[src/rtl/dlx_pkg.sv]
// Shared definitions for the DLX multicycle control unit: state encoding,
// instruction field constants, datapath select encodings and strobe decode.
package dlx_pkg;

    typedef enum logic [3:0] {
        S_INIT   = 4'd0,
        S_FETCH  = 4'd1,
        S_DECODE = 4'd2,
        S_ALU    = 4'd3,
        S_ALUI   = 4'd4,
        S_SHIFT  = 4'd5,
        S_ADDR   = 4'd6,
        S_LOAD   = 4'd7,
        S_STORE  = 4'd8,
        S_WBR    = 4'd9,
        S_WBI    = 4'd10,
        S_BRANCH = 4'd11,
        S_BTAKEN = 4'd12,
        S_JR     = 4'd13,
        S_JALR   = 4'd14,
        S_HALT   = 4'd15
    } state_t;

    localparam logic [5:0] OP_SPECIAL = 6'h00;
    localparam logic [5:0] OP_BEQZ    = 6'h04;
    localparam logic [5:0] OP_BNEZ    = 6'h05;
    localparam logic [5:0] OP_ADDI    = 6'h08;
    localparam logic [5:0] OP_JR      = 6'h12;
    localparam logic [5:0] OP_JALR    = 6'h13;
    localparam logic [5:0] OP_LW      = 6'h23;
    localparam logic [5:0] OP_SW      = 6'h2B;

    localparam logic [5:0] FN_SLL = 6'h00;
    localparam logic [5:0] FN_SRL = 6'h02;
    localparam logic [5:0] FN_ADD = 6'h20;
    localparam logic [5:0] FN_SUB = 6'h22;
    localparam logic [5:0] FN_AND = 6'h24;
    localparam logic [5:0] FN_OR  = 6'h25;
    localparam logic [5:0] FN_XOR = 6'h26;

    localparam logic [1:0] S1_A   = 2'b00;
    localparam logic [1:0] S1_PC  = 2'b01;
    localparam logic [1:0] S1_MDR = 2'b10;

    localparam logic [1:0] S2_B   = 2'b00;
    localparam logic [1:0] S2_IMM = 2'b01;
    localparam logic [1:0] S2_ONE = 2'b10;

    localparam logic [2:0] ALU_ADD  = 3'b000;
    localparam logic [2:0] ALU_SUB  = 3'b001;
    localparam logic [2:0] ALU_AND  = 3'b010;
    localparam logic [2:0] ALU_OR   = 3'b011;
    localparam logic [2:0] ALU_XOR  = 3'b100;
    localparam logic [2:0] ALU_SLL  = 3'b101;
    localparam logic [2:0] ALU_SRL  = 3'b110;
    localparam logic [2:0] ALU_PASS = 3'b111;

    localparam logic [1:0] DEST_RT  = 2'b00;
    localparam logic [1:0] DEST_RD  = 2'b01;
    localparam logic [1:0] DEST_R31 = 2'b10;

    localparam logic [1:0] DINT_C   = 2'b00;
    localparam logic [1:0] DINT_MDR = 2'b01;
    localparam logic [1:0] DINT_PC  = 2'b10;

    typedef struct packed {
        logic       ir_ce;
        logic       pc_ce;
        logic       a_ce;
        logic       b_ce;
        logic       c_ce;
        logic       mdr_ce;
        logic       mr;
        logic       mw;
        logic       gpr_we;
        logic [1:0] s1sel;
        logic [1:0] s2sel;
        logic [2:0] alu_f;
        logic [1:0] dest_sel;
        logic [1:0] dint_sel;
    } ctrl_t;

    // Moore output decode; rtype_f is the func-derived ALU op, from_load marks a WBI entered from LOAD.
    function automatic ctrl_t ctrl_for(input state_t s, input logic [2:0] rtype_f,
                                       input logic from_load);
        ctrl_t c;
        c = '0;
        case (s)
            S_FETCH: begin
                c.mr    = 1'b1;
                c.ir_ce = 1'b1;
            end
            S_DECODE: begin
                c.a_ce  = 1'b1;
                c.b_ce  = 1'b1;
                c.pc_ce = 1'b1;
                c.s1sel = S1_PC;
                c.s2sel = S2_ONE;
                c.alu_f = ALU_ADD;
            end
            S_ALU, S_SHIFT: begin
                c.c_ce  = 1'b1;
                c.s1sel = S1_A;
                c.s2sel = S2_B;
                c.alu_f = rtype_f;
            end
            S_ALUI, S_ADDR: begin
                c.c_ce  = 1'b1;
                c.s1sel = S1_A;
                c.s2sel = S2_IMM;
                c.alu_f = ALU_ADD;
            end
            S_LOAD: begin
                c.mr     = 1'b1;
                c.mdr_ce = 1'b1;
            end
            S_STORE: c.mw = 1'b1;
            S_WBR: begin
                c.gpr_we   = 1'b1;
                c.dest_sel = DEST_RD;
                c.dint_sel = DINT_C;
            end
            S_WBI: begin
                c.gpr_we   = 1'b1;
                c.dest_sel = DEST_RT;
                c.dint_sel = from_load ? DINT_MDR : DINT_C;
            end
            S_BTAKEN: begin
                c.pc_ce = 1'b1;
                c.s1sel = S1_PC;
                c.s2sel = S2_IMM;
                c.alu_f = ALU_ADD;
            end
            S_JR: begin
                c.pc_ce = 1'b1;
                c.s1sel = S1_A;
                c.alu_f = ALU_PASS;
            end
            S_JALR: begin
                c.pc_ce    = 1'b1;
                c.s1sel    = S1_A;
                c.alu_f    = ALU_PASS;
                c.gpr_we   = 1'b1;
                c.dest_sel = DEST_R31;
                c.dint_sel = DINT_PC;
            end
            default: c = '0;
        endcase
        return c;
    endfunction

endpackage

[src/rtl/dlx_ctrl_decode.sv]
// Instruction decode: maps opcode/func to the state following DECODE and the
// ALU function used by R-type execute states.
module dlx_ctrl_decode
    import dlx_pkg::*;
#(
    parameter int OPW = 6
) (
    input  logic [OPW-1:0] opcode,
    input  logic [OPW-1:0] func,
    output state_t         next_state,
    output logic [2:0]     alu_f
);

    always_comb begin
        next_state = S_HALT;
        alu_f      = ALU_ADD;
        case (opcode)
            OPW'(OP_SPECIAL): begin
                case (func)
                    OPW'(FN_ADD): begin next_state = S_ALU;   alu_f = ALU_ADD; end
                    OPW'(FN_SUB): begin next_state = S_ALU;   alu_f = ALU_SUB; end
                    OPW'(FN_AND): begin next_state = S_ALU;   alu_f = ALU_AND; end
                    OPW'(FN_OR):  begin next_state = S_ALU;   alu_f = ALU_OR;  end
                    OPW'(FN_XOR): begin next_state = S_ALU;   alu_f = ALU_XOR; end
                    OPW'(FN_SLL): begin next_state = S_SHIFT; alu_f = ALU_SLL; end
                    OPW'(FN_SRL): begin next_state = S_SHIFT; alu_f = ALU_SRL; end
                    default:      next_state = S_HALT;
                endcase
            end
            OPW'(OP_ADDI):            next_state = S_ALUI;
            OPW'(OP_LW), OPW'(OP_SW): next_state = S_ADDR;
            OPW'(OP_BEQZ),
            OPW'(OP_BNEZ):            next_state = S_BRANCH;
            OPW'(OP_JR):              next_state = S_JR;
            OPW'(OP_JALR):            next_state = S_JALR;
            default:                  next_state = S_HALT;
        endcase
    end

endmodule

[src/rtl/dlx_control.sv]
// Multicycle DLX control FSM: sequences fetch/decode/execute/writeback and
// drives the datapath strobes and operand selects from registered state.
module dlx_control
    import dlx_pkg::*;
#(
    parameter int OPW = 6
) (
    input  logic           clk,
    input  logic           rst_n,
    input  logic [OPW-1:0] opcode,
    input  logic [OPW-1:0] func,
    input  logic           a_zero,
    input  logic           busy,
    output logic           ir_ce,
    output logic           pc_ce,
    output logic           a_ce,
    output logic           b_ce,
    output logic           c_ce,
    output logic           mdr_ce,
    output logic           mr,
    output logic           mw,
    output logic           gpr_we,
    output logic [1:0]     s1sel,
    output logic [1:0]     s2sel,
    output logic [2:0]     alu_f,
    output logic [1:0]     dest_sel,
    output logic [1:0]     dint_sel,
    output logic [3:0]     state
);

    state_t     cur;
    state_t     nxt;
    state_t     dec_next;
    logic [2:0] dec_alu_f;
    ctrl_t      ctrl;
    logic       started;
    logic       branch_taken;

    dlx_ctrl_decode #(.OPW(OPW)) u_decode (
        .opcode     (opcode),
        .func       (func),
        .next_state (dec_next),
        .alu_f      (dec_alu_f)
    );

    assign branch_taken = ((opcode == OPW'(OP_BEQZ)) &&  a_zero) ||
                          ((opcode == OPW'(OP_BNEZ)) && !a_zero);

    always_comb begin
        nxt = cur;
        case (cur)
            S_INIT:   nxt = started ? S_FETCH : S_INIT;
            S_FETCH:  nxt = busy ? S_FETCH : S_DECODE;
            S_DECODE: nxt = dec_next;
            S_ALU, S_SHIFT: nxt = S_WBR;
            S_ALUI:   nxt = S_WBI;
            S_ADDR: begin
                if (opcode == OPW'(OP_LW))
                    nxt = S_LOAD;
                else if (opcode == OPW'(OP_SW))
                    nxt = S_STORE;
                else
                    nxt = S_HALT;
            end
            S_LOAD:   nxt = busy ? S_LOAD : S_WBI;
            S_STORE:  nxt = busy ? S_STORE : S_FETCH;
            S_BRANCH: nxt = branch_taken ? S_BTAKEN : S_FETCH;
            S_WBR, S_WBI, S_BTAKEN, S_JR, S_JALR: nxt = S_FETCH;
            S_HALT:   nxt = S_HALT;
            default:  nxt = S_HALT;
        endcase
    end

    // 'started' holds INIT for one edge after reset release so FETCH begins on the second edge.
    always_ff @(posedge clk or negedge rst_n) begin
        if (!rst_n) begin
            cur     <= S_INIT;
            ctrl    <= '0;
            started <= 1'b0;
        end else begin
            started <= 1'b1;
            cur     <= nxt;
            ctrl    <= ctrl_for(nxt, dec_alu_f, cur == S_LOAD);
        end
    end

    assign ir_ce    = ctrl.ir_ce & ~busy;
    assign mdr_ce   = ctrl.mdr_ce & ~busy;
    assign pc_ce    = ctrl.pc_ce;
    assign a_ce     = ctrl.a_ce;
    assign b_ce     = ctrl.b_ce;
    assign c_ce     = ctrl.c_ce;
    assign mr       = ctrl.mr;
    assign mw       = ctrl.mw;
    assign gpr_we   = ctrl.gpr_we;
    assign s1sel    = ctrl.s1sel;
    assign s2sel    = ctrl.s2sel;
    assign alu_f    = ctrl.alu_f;
    assign dest_sel = ctrl.dest_sel;
    assign dint_sel = ctrl.dint_sel;
    assign state    = cur;

endmodule
[config.mk]
export PLATFORM = ihp-sg13g2
export DESIGN_NAME = dlx_control
export DESIGN_NICKNAME = d
export VERILOG_FILES = /design/src/rtl/dlx_pkg.sv /design/src/rtl/dlx_ctrl_decode.sv /design/src/rtl/dlx_control.sv
export SDC_FILE = /design/constraint.sdc
export NUM_CORES = 1
export LEC_CHECK = 0
export BUFFER_PORTS_ARGS = -buffer_cell sg13g2_buf_1
export CAP_MARGIN = 20
export CORE_MARGIN = 22
export CORE_UTILIZATION = 42
export CTS_CLUSTER_SIZE = 5
export DETAILED_ROUTE_END_ITERATION = 10
export GPL_TIMING_DRIVEN = 0
export PLACE_DENSITY = 0.66
export SETUP_SLACK_MARGIN = 0.1
export SYNTH_ARGS = -nofsm -noshare
export SYNTH_HDL_FRONTEND = slang
export SYNTH_SLANG_ARGS = --single-unit
[constraint.sdc]
create_clock -name clk -period 2.25 [get_ports clk]
set_input_delay 0.225 -clock clk [delete_from_list [all_inputs] [get_ports clk]]
set_output_delay 0.225 -clock clk [all_outputs]
set_load 0.005 [all_outputs]
==> impl_metrics.sql, run 1 <==
INSERT INTO impl_metrics (metric_group, metric, value, unit) VALUES
('yosys', 'dominantRegCellSynth', 'sg13g2_dfrbpq_1', ''),
('yosys', 'syn_avg_cell_area', '14.5', 'um^2'),
('floorplanning', 'die_y', '122', 'um'),
('routing', 'vias', '1314', ''),
('yosys', 'post-synth-top-count-cell', 'sg13g2_dfrbpq_1', ''),
('routing', 'drt_pre_antenna_iters', '4', ''),
('finish', 'n_diodes', '0', ''),
('finish', 'fraction_of_final_layout_cells_sized_beyond_drive_strength_1', '7.46', '%'),
('setup_path', 'worst-endpoint-required', '2.31', 'ns'),
('power', 'p_comb_share', '38.4', '%'),
('power', 'p_sw_share', '28.8', '%'),
('yosys', 'synth_cells', '174', ''),
('clocking', 'clk_root_buffer_cell', 'sg13g2_buf_4', ''),
('global_routing', 'antenna_found_initial', '0', ''),
('clocking', 'cts.sinks', '21', ''),
('routing', 'avgViaCountPerCell', '5.76', ''),
('sta', 'worst_pin_slew', '0.249', 'ns'),
('sta', 'totalNegativeSetupSlack', '0', 'ns'),
('routing', 'routed_wl', '4860', 'um'),
('placed_design', 'place.detailed.instances', '220', ''),
('setup_path', 'end_kind', 'flop', ''),
('yosys', 'yosys_register_bits', '21', ''),
('status', 'result_of_the_run', 'completed', ''),
('clocking', 'post_cts_resized', '0', ''),
('sta', 'max_freq', '574', 'MHz'),
('setup_path', 'path_class', 'flop to flop', ''),
('global_routing', 'grt.total_usage', '4.81', '%'),
('yosys', 'synthesis.nets', '190', ''),
('clocking', 'cts-hold-fix-buffers', '0', ''),
('routing', 'detail_route.wl_per_cell', '21.3', 'um'),
('sta', 'drv_slew', '0', ''),
('global_routing', 'grt_start_max_net_pins', '9', ''),
('placed_design', 'gpl.final_weighted_congestion', '0.514', ''),
('sta', 'layout_min_cycle_time', '1.74', 'ns'),
('floorplanning', 'rows', '20', ''),
('routing', 'drt_first_iter_violations', '81', ''),
('finish', 'area_delta_synth_final', '16.7', '%'),
('sta', 'clock_skew', '0.00332', 'ns'),
('global_routing', 'grt_pass1_vias', '1359', ''),
('flow_run', 'maxCapViolations', '0', ''),
('floorplanning', 'io-pin-count', '40', ''),
('sta', 'rsz0062_at_grt', 'false', ''),
('finish', 'final_cell_area', '2950', 'um^2'),
('routing', 'drt_drc_violations_left', '0', ''),
('power', 'cell_internal_pwr', '986', 'uW'),
('power', 'ir_drop', '1.76', 'mV'),
('sta', 'max_fanout_violation_count', '0', ''),
('clocking', 'cts-htree-levels', '2', ''),
('sta', 'finalHoldViolCount', '0', ''),
('clocking', 'clk_latency', '0.18', 'ns'),
('power', 'power.net_switching', '398', 'uW'),
('yosys', 'synth.yosys.warnings', '1', ''),
('hold_path', 'hold_path.class', 'flop to flop', ''),
('placed_design', 'placement.setup.worst_slack', '0.539', 'ns'),
('power', 'power_frac_clock', '11.9', '%'),
('floorplanning', 'core_area', '5840', 'um^2'),
('placed_design', 'portBuffers', '37', ''),
('placed_design', 'placed_cell_area', '2860', 'um^2'),
('clocking', 'cts_inserted_buffers', '5', ''),
('clocking', 'cts_tree', 'built', ''),
('setup_path', 'worstPathMaxFanout', '8', ''),
('yosys', 'synth_area_leader_cell', 'sg13g2_dfrbpq_1', ''),
('clocking', 'cts-root-to-sink-buffers', '2', ''),
('clocking', 'cts_setup_buffers', '0', ''),
('clocking', 'clk_pin_slew_worst_paths', '0.04', 'ns'),
('yosys', 'synth.top_cells.by_area', 'sg13g2_dfrbpq_1 (41%), sg13g2_a21oi_1 (4.3%), sg13g2_nand3_1 (4.3%), sg13g2_nor3_1 (3.9%), sg13g2_buf_8 (3.7%)', ''),
('floorplanning', 'initial_core_util', '43.3', '%'),
('sta', 'setup_viol_count_final', '0', ''),
('power', 'power.total', '1.38', 'mW'),
('floorplanning', 'floorplan.die.width', '122', 'um'),
('global_routing', 'grt_overflow', '0', '');
## metrics by stage
stage                     util, %  hold WS [ns]
after global placement       47.9         0.374
after global routing         50.5         0.338
after CTS                    50.5         0.312
after floorplan                 -         0.322
final                        50.5         0.311
after detailed placement     49.0         0.296
## kinds of logic after synthesis
family	count (synthesis)	share of synthesized area (%)
xor gates and xnor gates	4	2.30
other	2	0.574
DFF	21	40.7
and+or+nand+nor	85	32.3
buffers and inverters	29	10.8
AOI/OAI and AO/OA	33	13.3
## final cells by class
class,instances,area (um^2)
multi-input combinational,122,1210
sequential,21,1030
timing repair buffer,46,334
tie,2,14.5
buffer,18,210
clock buffer,5,72.6
fill,372,2890
inverter,11,61.7
clock inverter,3,16.3
## worst max-delay path, stage by stage (launching register included)
cell and delay [ns]:
sg13g2_dfrbpq_1 0.25, sg13g2_buf_8 0.11, sg13g2_buf_1 0.16, sg13g2_nand2b_1 0.12, sg13g2_nor3_1 0.17, sg13g2_inv_1 0.06, sg13g2_nor3_1 0.10, sg13g2_or4_1 0.11
sg13g2_buf_4 0.10, sg13g2_buf_4 0.09, sg13g2_buf_1 0.14, sg13g2_nand3_1 0.15, sg13g2_nand3_1 0.07
## flip-flops by register name, summed over array words and instances (netlist names), 2 cells and up
signal    cells
state         4
dest_sel      2
ctrl          2
alu_f         3
## power groups by stage
| stage | clock [mW] | combinational (mW) | sequential, mW |
|---|---|---|---|
| 3_3_place_gp | 0 | 0.502 | 0.701 |
| 4_1_cts | 0.168 | 0.536 | 0.689 |
| 6_report | 0.165 | 0.532 | 0.687 |
| 5_1_grt | 0.184 | 0.599 | 0.695 |
| 3_5_place_dp | 0 | 0.532 | 0.694 |
| 2_1_floorplan | 0 | 0.357 | 0.697 |
## layout by cell type (no fill, tap or decap)
cell and count:
sg13g2_a221oi_1 2, sg13g2_and3_1 1, sg13g2_xor2_1 2, sg13g2_xnor2_1 2, sg13g2_and3_2 1, sg13g2_inv_2 1, sg13g2_or3_1 1, sg13g2_tielo 1
sg13g2_buf_8 4, sg13g2_inv_1 13, sg13g2_nor3_1 11, sg13g2_tiehi 1, sg13g2_nand4_1 5, sg13g2_nor4_1 1, sg13g2_buf_4 7, sg13g2_nor4_2 1
sg13g2_nor2b_1 8, sg13g2_nand3b_1 2, sg13g2_buf_1 58, sg13g2_nand2_1 12, sg13g2_nor2_1 7, sg13g2_a21o_1 5, sg13g2_or4_1 2, sg13g2_and2_1 7
sg13g2_nand3_1 12, sg13g2_o21ai_1 9, sg13g2_dfrbpq_1 21, sg13g2_or2_1 3, sg13g2_nand2b_1 6, sg13g2_a21oi_1 12, sg13g2_and4_1 2, sg13g2_nor3_2 2
sg13g2_a22oi_1 5, sg13g2_nor2_2 1
## worst paths after layout
kind,start,endpoint,slack (ns),depth (start not counted)
max,state[1],alu_f[2],0.51,12
min,state[0],a_ce,0.31,2
max reg2reg,state[1],alu_f[2],0.51,12
min reg2reg,state[0],a_ce,0.31,2
max in group asynchronous,rst_n,alu_f[1],1.56,3
min in group asynchronous,rst_n,state[3],0.40,2
## layer usage
metal   global-route usage (%)  up-vias  routed length (um)
Metal5                       0        -                   0
Metal3                    7.50       27                2180
Metal4                       0        0                 156
Metal1                       -      714                   -
Metal2                    12.4      573                2520
(Power assumes the default switching activity.)
==> run 2, diff against run 1 <==
==> constraint.sdc (replaced) <==
create_clock -name clk -period 1.8 [get_ports clk]
set_input_delay 0.18 -clock clk [delete_from_list [all_inputs] [get_ports clk]]
set_output_delay 0.18 -clock clk [all_outputs]
set_load 0.005 [all_outputs]
==> impl_metrics.sql, run 2 (same netlist as run 1, synthesis figures left out) <==
INSERT INTO impl_metrics (metric_group, metric, value, unit) VALUES
('status', 'result_of_the_run', 'completed', ''),
('setup_path', 'worst_path_max_delay_cell', 'sg13g2_or4_1', ''),
('sta', 'drv_slew', '0', ''),
('finish', 'mostFrequentLayoutCell', 'sg13g2_buf_1', ''),
('setup_path', 'worst_reg_to_reg_cells', '12', ''),
('power', 'p_comb_share', '39.5', '%'),
('global_routing', 'antenna_found_initial', '0', ''),
('hold_path', 'hold_path.class', 'flop to flop', ''),
('routing', 'avgViaCountPerCell', '5.79', ''),
('setup_path', 'crit_chain', 'buf_8 > buf_2 > nor2_1 > nand3_1 > o21ai_1 > a22oi_1 > or4_1 > buf_4 > buf_4 > buf_2 > and3_1 > nor3_2', ''),
('global_routing', 'grt_util_metal4', '0', '%'),
('placed_design', 'portBuffers', '37', ''),
('power', 'power.total', '1.77', 'mW'),
('hold_path', 'timing.hold.worst_path_depth', '2', ''),
('power', 'power.static_leakage', '187', 'nW'),
('setup_path', 'max_stage_delay', '0.23', 'ns'),
('finish', 'number_of_flip_flops_in_the_largest_register', '4', ''),
('flow_run', 'maxCapViolations', '0', ''),
('clocking', 'cts_tree', 'built', ''),
('floorplanning', 'initial_core_util', '43.3', '%'),
('routing', 'vias', '1332', ''),
('sta', 'worst_pin_slew', '0.225', 'ns'),
('finish', 'area_delta_synth_final', '18.4', '%'),
('sta', 'max_fanout_violation_count', '0', ''),
('routing', 'drt_pre_antenna_iters', '4', ''),
('routing', 'route.metal4.wl', '139', 'um'),
('finish', 'layout.nets', '245', ''),
('clocking', 'clk_latency', '0.18', 'ns'),
('finish', 'highest_count_cells_in_the_layout_ignoring_fill_and_taps', 'sg13g2_buf_1 (55), sg13g2_dfrbpq_1 (20), sg13g2_inv_1 (13), sg13g2_nand3_1 (12), sg13g2_nand2_1 (12)', ''),
('placed_design', 'dp_hpwl', '4030', 'um'),
('setup_path', 'crit_path_start_kind', 'flop', ''),
('clocking', 'cts-htree-levels', '2', ''),
('global_routing', 'grt_overflow', '0', ''),
('floorplanning', 'floorplan.die.width', '122', 'um'),
('floorplanning', 'die_y', '122', 'um'),
('routing', 'routed_wl', '4930', 'um'),
('global_routing', 'grt_max_usage_layer', 'Metal2', ''),
('routing', 'drt_drc_violations_left', '0', ''),
('setup_path', 'regToRegStartpoint', 'state[1]', ''),
('floorplanning', 'io-pin-count', '40', ''),
('clocking', 'clk_pin_slew_worst_paths', '0.04', 'ns'),
('clocking', 'cts-root-to-sink-buffers', '2', ''),
('power', 'cell_internal_pwr', '1.26', 'mW'),
('power', 'power.net_switching', '510', 'uW'),
('placed_design', 'gpl.final_weighted_congestion', '0.514', ''),
('routing', 'dr_wl_metal3', '2180', 'um'),
('clocking', 'clk_root_buffer_cell', 'sg13g2_buf_4', ''),
('sta', 'rsz0062_at_grt', 'false', ''),
('finish', 'n_diodes', '0', ''),
('global_routing', 'grt_start_max_net_pins', '9', ''),
('routing', 'wire_length_on_metal2', '2610', 'um'),
('setup_path', 'timing.critical_path.arrival', '1.62', 'ns'),
('floorplanning', 'core_area', '5840', 'um^2'),
('sta', 'finalHoldViolCount', '0', ''),
('power', 'ir_drop', '4.03', 'mV'),
('sta', 'setup_viol_count_final', '0', ''),
('routing', 'detail-route-antenna-nets', '0', ''),
('clocking', 'cts.sinks', '21', ''),
('power', 'sequentialPowerShare', '48.8', '%'),
('power', 'cellPowerDensity', '590', 'nW/um^2'),
('global_routing', 'grt.total_usage', '4.79', '%'),
('global_routing', 'grt_pass1_vias', '1357', ''),
('clocking', 'cts_inserted_buffers', '5', ''),
('routing', 'drt_first_iter_violations', '106', ''),
('global_routing', 'groute.layer.metal2.usage', '12.3', '%'),
('finish', 'num-fill-cells', '375', ''),
('sta', 'min_period_over_period', '86.6', '%'),
('sta', 'layout_min_cycle_time', '1.56', 'ns'),
('sta', 'slew-limit-headroom', '91.0', '%'),
('power', 'p_sw_share', '28.9', '%'),
('sta', 'totalNegativeSetupSlack', '0', 'ns'),
('setup_path', 'worst-endpoint-required', '1.86', 'ns'),
('floorplanning', 'tapCellCount', '0', ''),
('sta', 'max_freq', '641', 'MHz'),
('setup_path', 'worst_r2r_endpoint', 'c_ce', ''),
('hold_path', 'hp-start', 'state[0]', ''),
('clocking', 'cts-hold-fix-buffers', '0', ''),
('setup_path', 'path_class', 'flop to flop', ''),
('routing', 'detail_route.wl_per_cell', '21.5', 'um'),
('sta', 'clock_skew', '0.00365', 'ns'),
('global_routing', 'grtUsagemetal3', '7.50', '%'),
('setup_path', 'worstPathMaxFanout', '8', ''),
('power', 'power_frac_clock', '11.7', '%'),
('setup_path', 'end_kind', 'flop', ''),
('global_routing', 'grt_first_pass_wirelength', '7880', 'um'),
('finish', 'fraction_of_final_layout_cells_sized_beyond_drive_strength_1', '11.3', '%'),
('hold_path', 'min_to', 'a_ce', ''),
('floorplanning', 'floorplan.die_area', '14800', 'um^2'),
('floorplanning', 'rows', '20', ''),
('setup_path', 'regToRegSetupSlack', '0.24', 'ns');
==> run 2: per-layer routing <==
metal   part of all wire, %  vias to the layer above
Metal5                    0                        -
Metal4                  2.8                        0
Metal3                   44                       26
Metal2                   53                      592
Metal1                    -                      714
==> run 2: worst max-delay path by stage <==
| stage | slack, ns | cells past startpoint | endpoint | from |
|---|---|---|---|---|
| finish | 0.24 | 12 | c_ce | state[1] |
| global route | 0.10 | 11 | alu_f[1] | state[0] |
| CTS | 0.11 | 12 | alu_f[2] | state[1] |
| detailed placement | 0.09 | 12 | alu_f[2] | state[1] |
| global placement | 0.32 | 8 | mw | opcode[3] |
| floorplan | 0.56 | 10 | c_ce | state[1] |
==> run 2: worst max-delay path, delay by kind of cell (launching register included) <==
kind	cells	cell delay [ns]
simple gates	5	0.61
buf+inv	5	0.48
flops	1	0.22
compound gates	2	0.13
==> run 2: per-stage QoR <==
step | hold WS (ns) | cell area (um^2) | std cells | utilization, % | setup WS (ns)
finish | 0.313 | 2990 | 230 | 51.2 | 0.240
global route | 0.340 | 2990 | 230 | 51.2 | 0.101
CTS | 0.312 | 2960 | 228 | 50.7 | 0.112
detailed placement | 0.296 | 2860 | 220 | 49.0 | 0.0885
global placement | 0.329 | 2800 | 211 | 47.9 | 0.316
floorplan | 0.277 | 2530 | 174 | - | 0.555
==> run 2: power groups by stage <==
stage	Sequential [mW]	Clock (mW)	Combinational, mW
after floorplan	0.872	0	0.446
after global placement	0.876	0	0.627
after detailed placement	0.867	0	0.665
after CTS	0.861	0.210	0.674
after global routing	0.870	0.231	0.782
final	0.861	0.207	0.697
==> run 2: area by class of cell <==
cell class,instances,area [um^2],share of cell area [%]
flip-flops and latches,21,1030,34.4
multi-input cells,122,1230,41.1
clock buffers,5,72.6,2.43
inverters,11,61.7,2.06
tie cells,2,14.5,0.485
clock inverters,3,16.3,0.546
plain buffers,18,210,7.03
repair buffers,48,357,11.9
==> run 2: timing repair <==
item	CTS	global route
gates resized for setup	2	6
setup endpoints to repair	7	9
pin swaps	0	1
setup buffers	0	2
==> run 3, diff against run 2 <==
--- a/config.mk
+++ b/config.mk
@@ -5,6 +5,7 @@
 export SDC_FILE = /design/constraint.sdc
 export NUM_CORES = 1
 export LEC_CHECK = 0
+export ABC_AREA = 1
 export BUFFER_PORTS_ARGS = -buffer_cell sg13g2_buf_1
 export CAP_MARGIN = 20
 export CORE_MARGIN = 22
==> impl_metrics.sql, run 3 <==
INSERT INTO impl_metrics (metric_group, metric, value, unit) VALUES
('sta', 'post-route-worst-setup-slack', '0.352', 'ns'),
('yosys', 'synth.yosys.warnings', '1', ''),
('power', 'ir_drop', '2.82', 'mV'),
('placed_design', 'place.detailed.instances', '236', ''),
('global_routing', 'grt_start_max_net_pins', '9', ''),
('yosys', 'share_of_synthesized_area_occupied_by_flip_flops_and_latches', '42.4', '%'),
('sta', 'worst_pin_slew', '0.224', 'ns'),
('clocking', 'cts-htree-levels', '2', ''),
('finish', 'n_diodes', '0', ''),
('sta', 'layout_min_cycle_time', '1.45', 'ns'),
('clocking', 'cts_tree', 'built', ''),
('finish', 'layout.cells.non_filler', '244', ''),
('yosys', 'synth_cell_type_count', '25', ''),
('sta', 'slew-limit-headroom', '91.1', '%'),
('global_routing', 'grt.total_usage', '4.54', '%'),
('setup_path', 'max_stage_delay', '0.23', 'ns'),
('status', 'result_of_the_run', 'completed', ''),
('global_routing', 'grt_first_pass_wirelength', '7200', 'um'),
('clocking', 'clk_latency', '0.19', 'ns'),
('floorplanning', 'rows', '19', ''),
('floorplanning', 'io-pin-count', '40', ''),
('placed_design', 'portBuffers', '38', ''),
('sta', 'totalNegativeSetupSlack', '0', 'ns'),
('yosys', 'synthesis.nets', '210', ''),
('sta', 'max_fanout_violation_count', '0', ''),
('sta', 'max_freq', '691', 'MHz'),
('floorplanning', 'floorplan.die_area', '14400', 'um^2'),
('global_routing', 'grt_overflow', '0', ''),
('clocking', 'clk_root_buffer_cell', 'sg13g2_buf_4', ''),
('yosys', 'synth_area_leader_cell', 'sg13g2_dfrbpq_1', ''),
('clocking', 'cts-root-to-sink-buffers', '2', ''),
('floorplanning', 'tapCellCount', '0', ''),
('routing', 'vias', '1233', ''),
('sta', 'rsz0062_at_grt', 'false', ''),
('setup_path', 'timing.critical_path.mode_cell', 'sg13g2_nand2_1', ''),
('routing', 'routed_wl', '4290', 'um'),
('setup_path', 'worst_path_dominant_cell_family', 'simple AND/OR/NAND/NOR gates', ''),
('routing', 'wire_length_on_metal2', '2230', 'um'),
('floorplanning', 'initial_core_util', '44.5', '%'),
('routing', 'drt_drc_violations_left', '0', ''),
('yosys', 'synth_cells', '194', ''),
('yosys', 'synth_simple_gate_area_share', '40.9', '%'),
('finish', 'fraction_of_final_layout_cells_sized_beyond_drive_strength_1', '9.84', '%'),
('yosys', 'post_synth_mux_area_share', '0', '%'),
('sta', 'clock_skew', '0.00216', 'ns'),
('yosys', 'dominantRegCellSynth', 'sg13g2_dfrbpq_1', ''),
('placed_design', 'placed_cell_area', '2730', 'um^2'),
('clocking', 'cts_inserted_buffers', '5', ''),
('yosys', 'synth.top_cells.by_area', 'sg13g2_dfrbpq_1 (42%), sg13g2_nand2_1 (13%), sg13g2_nand3_1 (7.1%), sg13g2_nor2_1 (6.6%), sg13g2_inv_1 (6.1%)', ''),
('setup_path', 'worstPathMaxFanout', '5', ''),
('routing', 'route.metal4.wl', '67', 'um'),
('routing', 'drt_first_iter_violations', '31', ''),
('sta', 'min_period_over_period', '80.4', '%'),
('setup_path', 'crit_path_start_kind', 'flop', ''),
('setup_path', 'path_class', 'flop to flop', ''),
('floorplanning', 'core_area', '5450', 'um^2'),
('clocking', 'post_cts_resized', '0', ''),
('yosys', 'post-synth-top-count-cell', 'sg13g2_nand2_1', ''),
('placed_design', 'placement.setup.worst_slack', '0.366', 'ns'),
('yosys', 'synth_top_cell_area_share', '42.4', '%'),
('flow_run', 'maxCapViolations', '0', ''),
('yosys', 'syn_avg_cell_area', '12.5', 'um^2'),
('clocking', 'clk_pin_slew_worst_paths', '0.04', 'ns'),
('setup_path', 'crit_chain', 'nor2_1 > nand2_1 > nand3_1 > nor3_1 > nand3_1 > nor3_1 > nand2_1 > nand2_2 > nand2_1 > nand2_1', ''),
('sta', 'drv_slew', '0', ''),
('yosys', 'yosys_register_bits', '21', ''),
('finish', 'final_cell_area', '2820', 'um^2'),
('yosys', 'main_combinational_cell_family_by_area_after_synthesis', 'simple AND/OR/NAND/NOR gates', ''),
('global_routing', 'antenna_found_initial', '0', ''),
('yosys', 'synth_xor_xnor_area_share', '0.598', '%'),
('power', 'cellPowerDensity', '571', 'nW/um^2'),
('global_routing', 'grt_pass1_vias', '1271', ''),
('yosys', 'mappedNetlistArea', '2430', 'um^2'),
('finish', 'layout.nets', '259', ''),
('routing', 'detail-route-antenna-nets', '0', ''),
('clocking', 'cts_setup_buffers', '0', ''),
('setup_path', 'timing.critical_path.arrival', '1.51', 'ns'),
('floorplanning', 'die_y', '120', 'um'),
('hold_path', 'hold_path.class', 'input port to flop', ''),
('sta', 'setup_viol_count_final', '0', ''),
('routing', 'detail_route.wl_per_cell', '17.6', 'um'),
('power', 'power.static_leakage', '174', 'nW'),
('clocking', 'cts.sinks', '21', ''),
('yosys', 'synth_compound_gate_area_share', '5.24', '%'),
('finish', 'area_delta_synth_final', '16.2', '%'),
('finish', 'mostFrequentLayoutCell', 'sg13g2_buf_1', ''),
('placed_design', 'dp_hpwl', '3680', 'um'),
('setup_path', 'end_kind', 'flop', ''),
('setup_path', 'worst-path-buf-inv', '0', ''),
('setup_path', 'worst_path_max_delay_cell', 'sg13g2_dfrbpq_1', ''),
('routing', 'drt_pre_antenna_iters', '4', ''),
('setup_path', 'worst-endpoint-required', '1.87', 'ns'),
('yosys', 'synthTopCellsByCount', 'sg13g2_nand2_1 (43), sg13g2_inv_1 (27), sg13g2_nor2_1 (22)', ''),
('finish', 'highest_count_cells_in_the_layout_ignoring_fill_and_taps', 'sg13g2_buf_1 (54), sg13g2_nand2_1 (43), sg13g2_inv_1 (30), sg13g2_nor2_1 (22), sg13g2_dfrbpq_1 (21)', ''),
('finish', 'number_of_flip_flops_in_the_largest_register', '4', ''),
('routing', 'dr_wl_metal3', '1990', 'um'),
('clocking', 'cts-hold-fix-buffers', '0', ''),
('placed_design', 'gpl.final_weighted_congestion', '0.516', ''),
('floorplanning', 'floorplan.die.width', '120', 'um'),
('sta', 'finalHoldViolCount', '0', ''),
('routing', 'avgViaCountPerCell', '5.05', '');
-- run 3: cell count changes after synthesis, sizes merged, moves of 6 or more --
cell   delta
buf       -6
inv      +18
nand2    +33
nand3     +7
nor2     +22
o21ai     -7
-- run 3: layout make-up --
type / count / area, um^2
Inverter: 29 / 161
Fill cell: 329 / 2630
Clock buffer: 5 / 72.6
Buffer: 12 / 87.1
Multi-Input combinational cell: 130 / 1130
Sequential cell: 21 / 1030
Timing Repair Buffer: 42 / 305
Clock inverter: 3 / 16.3
Tie cell: 2 / 14.5
-- run 3: worst paths after layout --
kind,startpoint,to,slack [ns],cells after the start
max in group asynchronous,rst_n,started,1.24,3
min in group asynchronous,rst_n,state[0],0.27,2
max,state[2],alu_f[2],0.35,10
min,func[0],alu_f[0],0.26,5
min reg2reg,state[3],dint_sel[0],0.45,3
max reg2reg,state[2],alu_f[2],0.35,10
-- run 3: cells by family (layout without fill, tap and decap cells) --
logic type / count (synthesis) / in the layout
compound gates: 13 / 13
xor+xnor: 1 / 1
buf+inv: 41 / 91
flops: 21 / 21
other cells: 2 / 2
simple gates: 116 / 116
-- run 3: metrics by stage --
| step | hold slack, ns | power, mW | util (%) |
|---|---|---|---|
| after global placement | 0.402 | 1.41 | 49.6 |
| after global routing | 0.264 | 1.72 | 51.8 |
| final | 0.265 | 1.61 | 51.8 |
| after floorplan | 0.277 | 1.24 | - |
| after CTS | 0.261 | 1.62 | 51.8 |
| after detailed placement | 0.403 | 1.41 | 50.1 |
-- run 3: worst reg2reg max path, stage delays in order (launching register included) --
cell	delay, ns
sg13g2_dfrbpq_1	0.23
sg13g2_nor2_1	0.12
sg13g2_nand2_1	0.08
sg13g2_nand3_1	0.08
sg13g2_nor3_1	0.13
sg13g2_nand3_1	0.22
sg13g2_nor3_1	0.20
sg13g2_nand2_1	0.13
sg13g2_nand2_2	0.06
sg13g2_nand2_1	0.05
sg13g2_nand2_1	0.03
-- run 3: where the power goes --
| part | switching, mW | internal [mW] |
|---|---|---|
| registers | 0.0356 | 0.818 |
| clock network | 0.101 | 0.107 |
| logic | 0.341 | 0.207 |
-- run 3: routing by layer --
metal	share of wire, %	track usage [%]
Metal5	0	0
Metal4	1.6	0
Metal3	46	7.38
Metal2	52	11.3
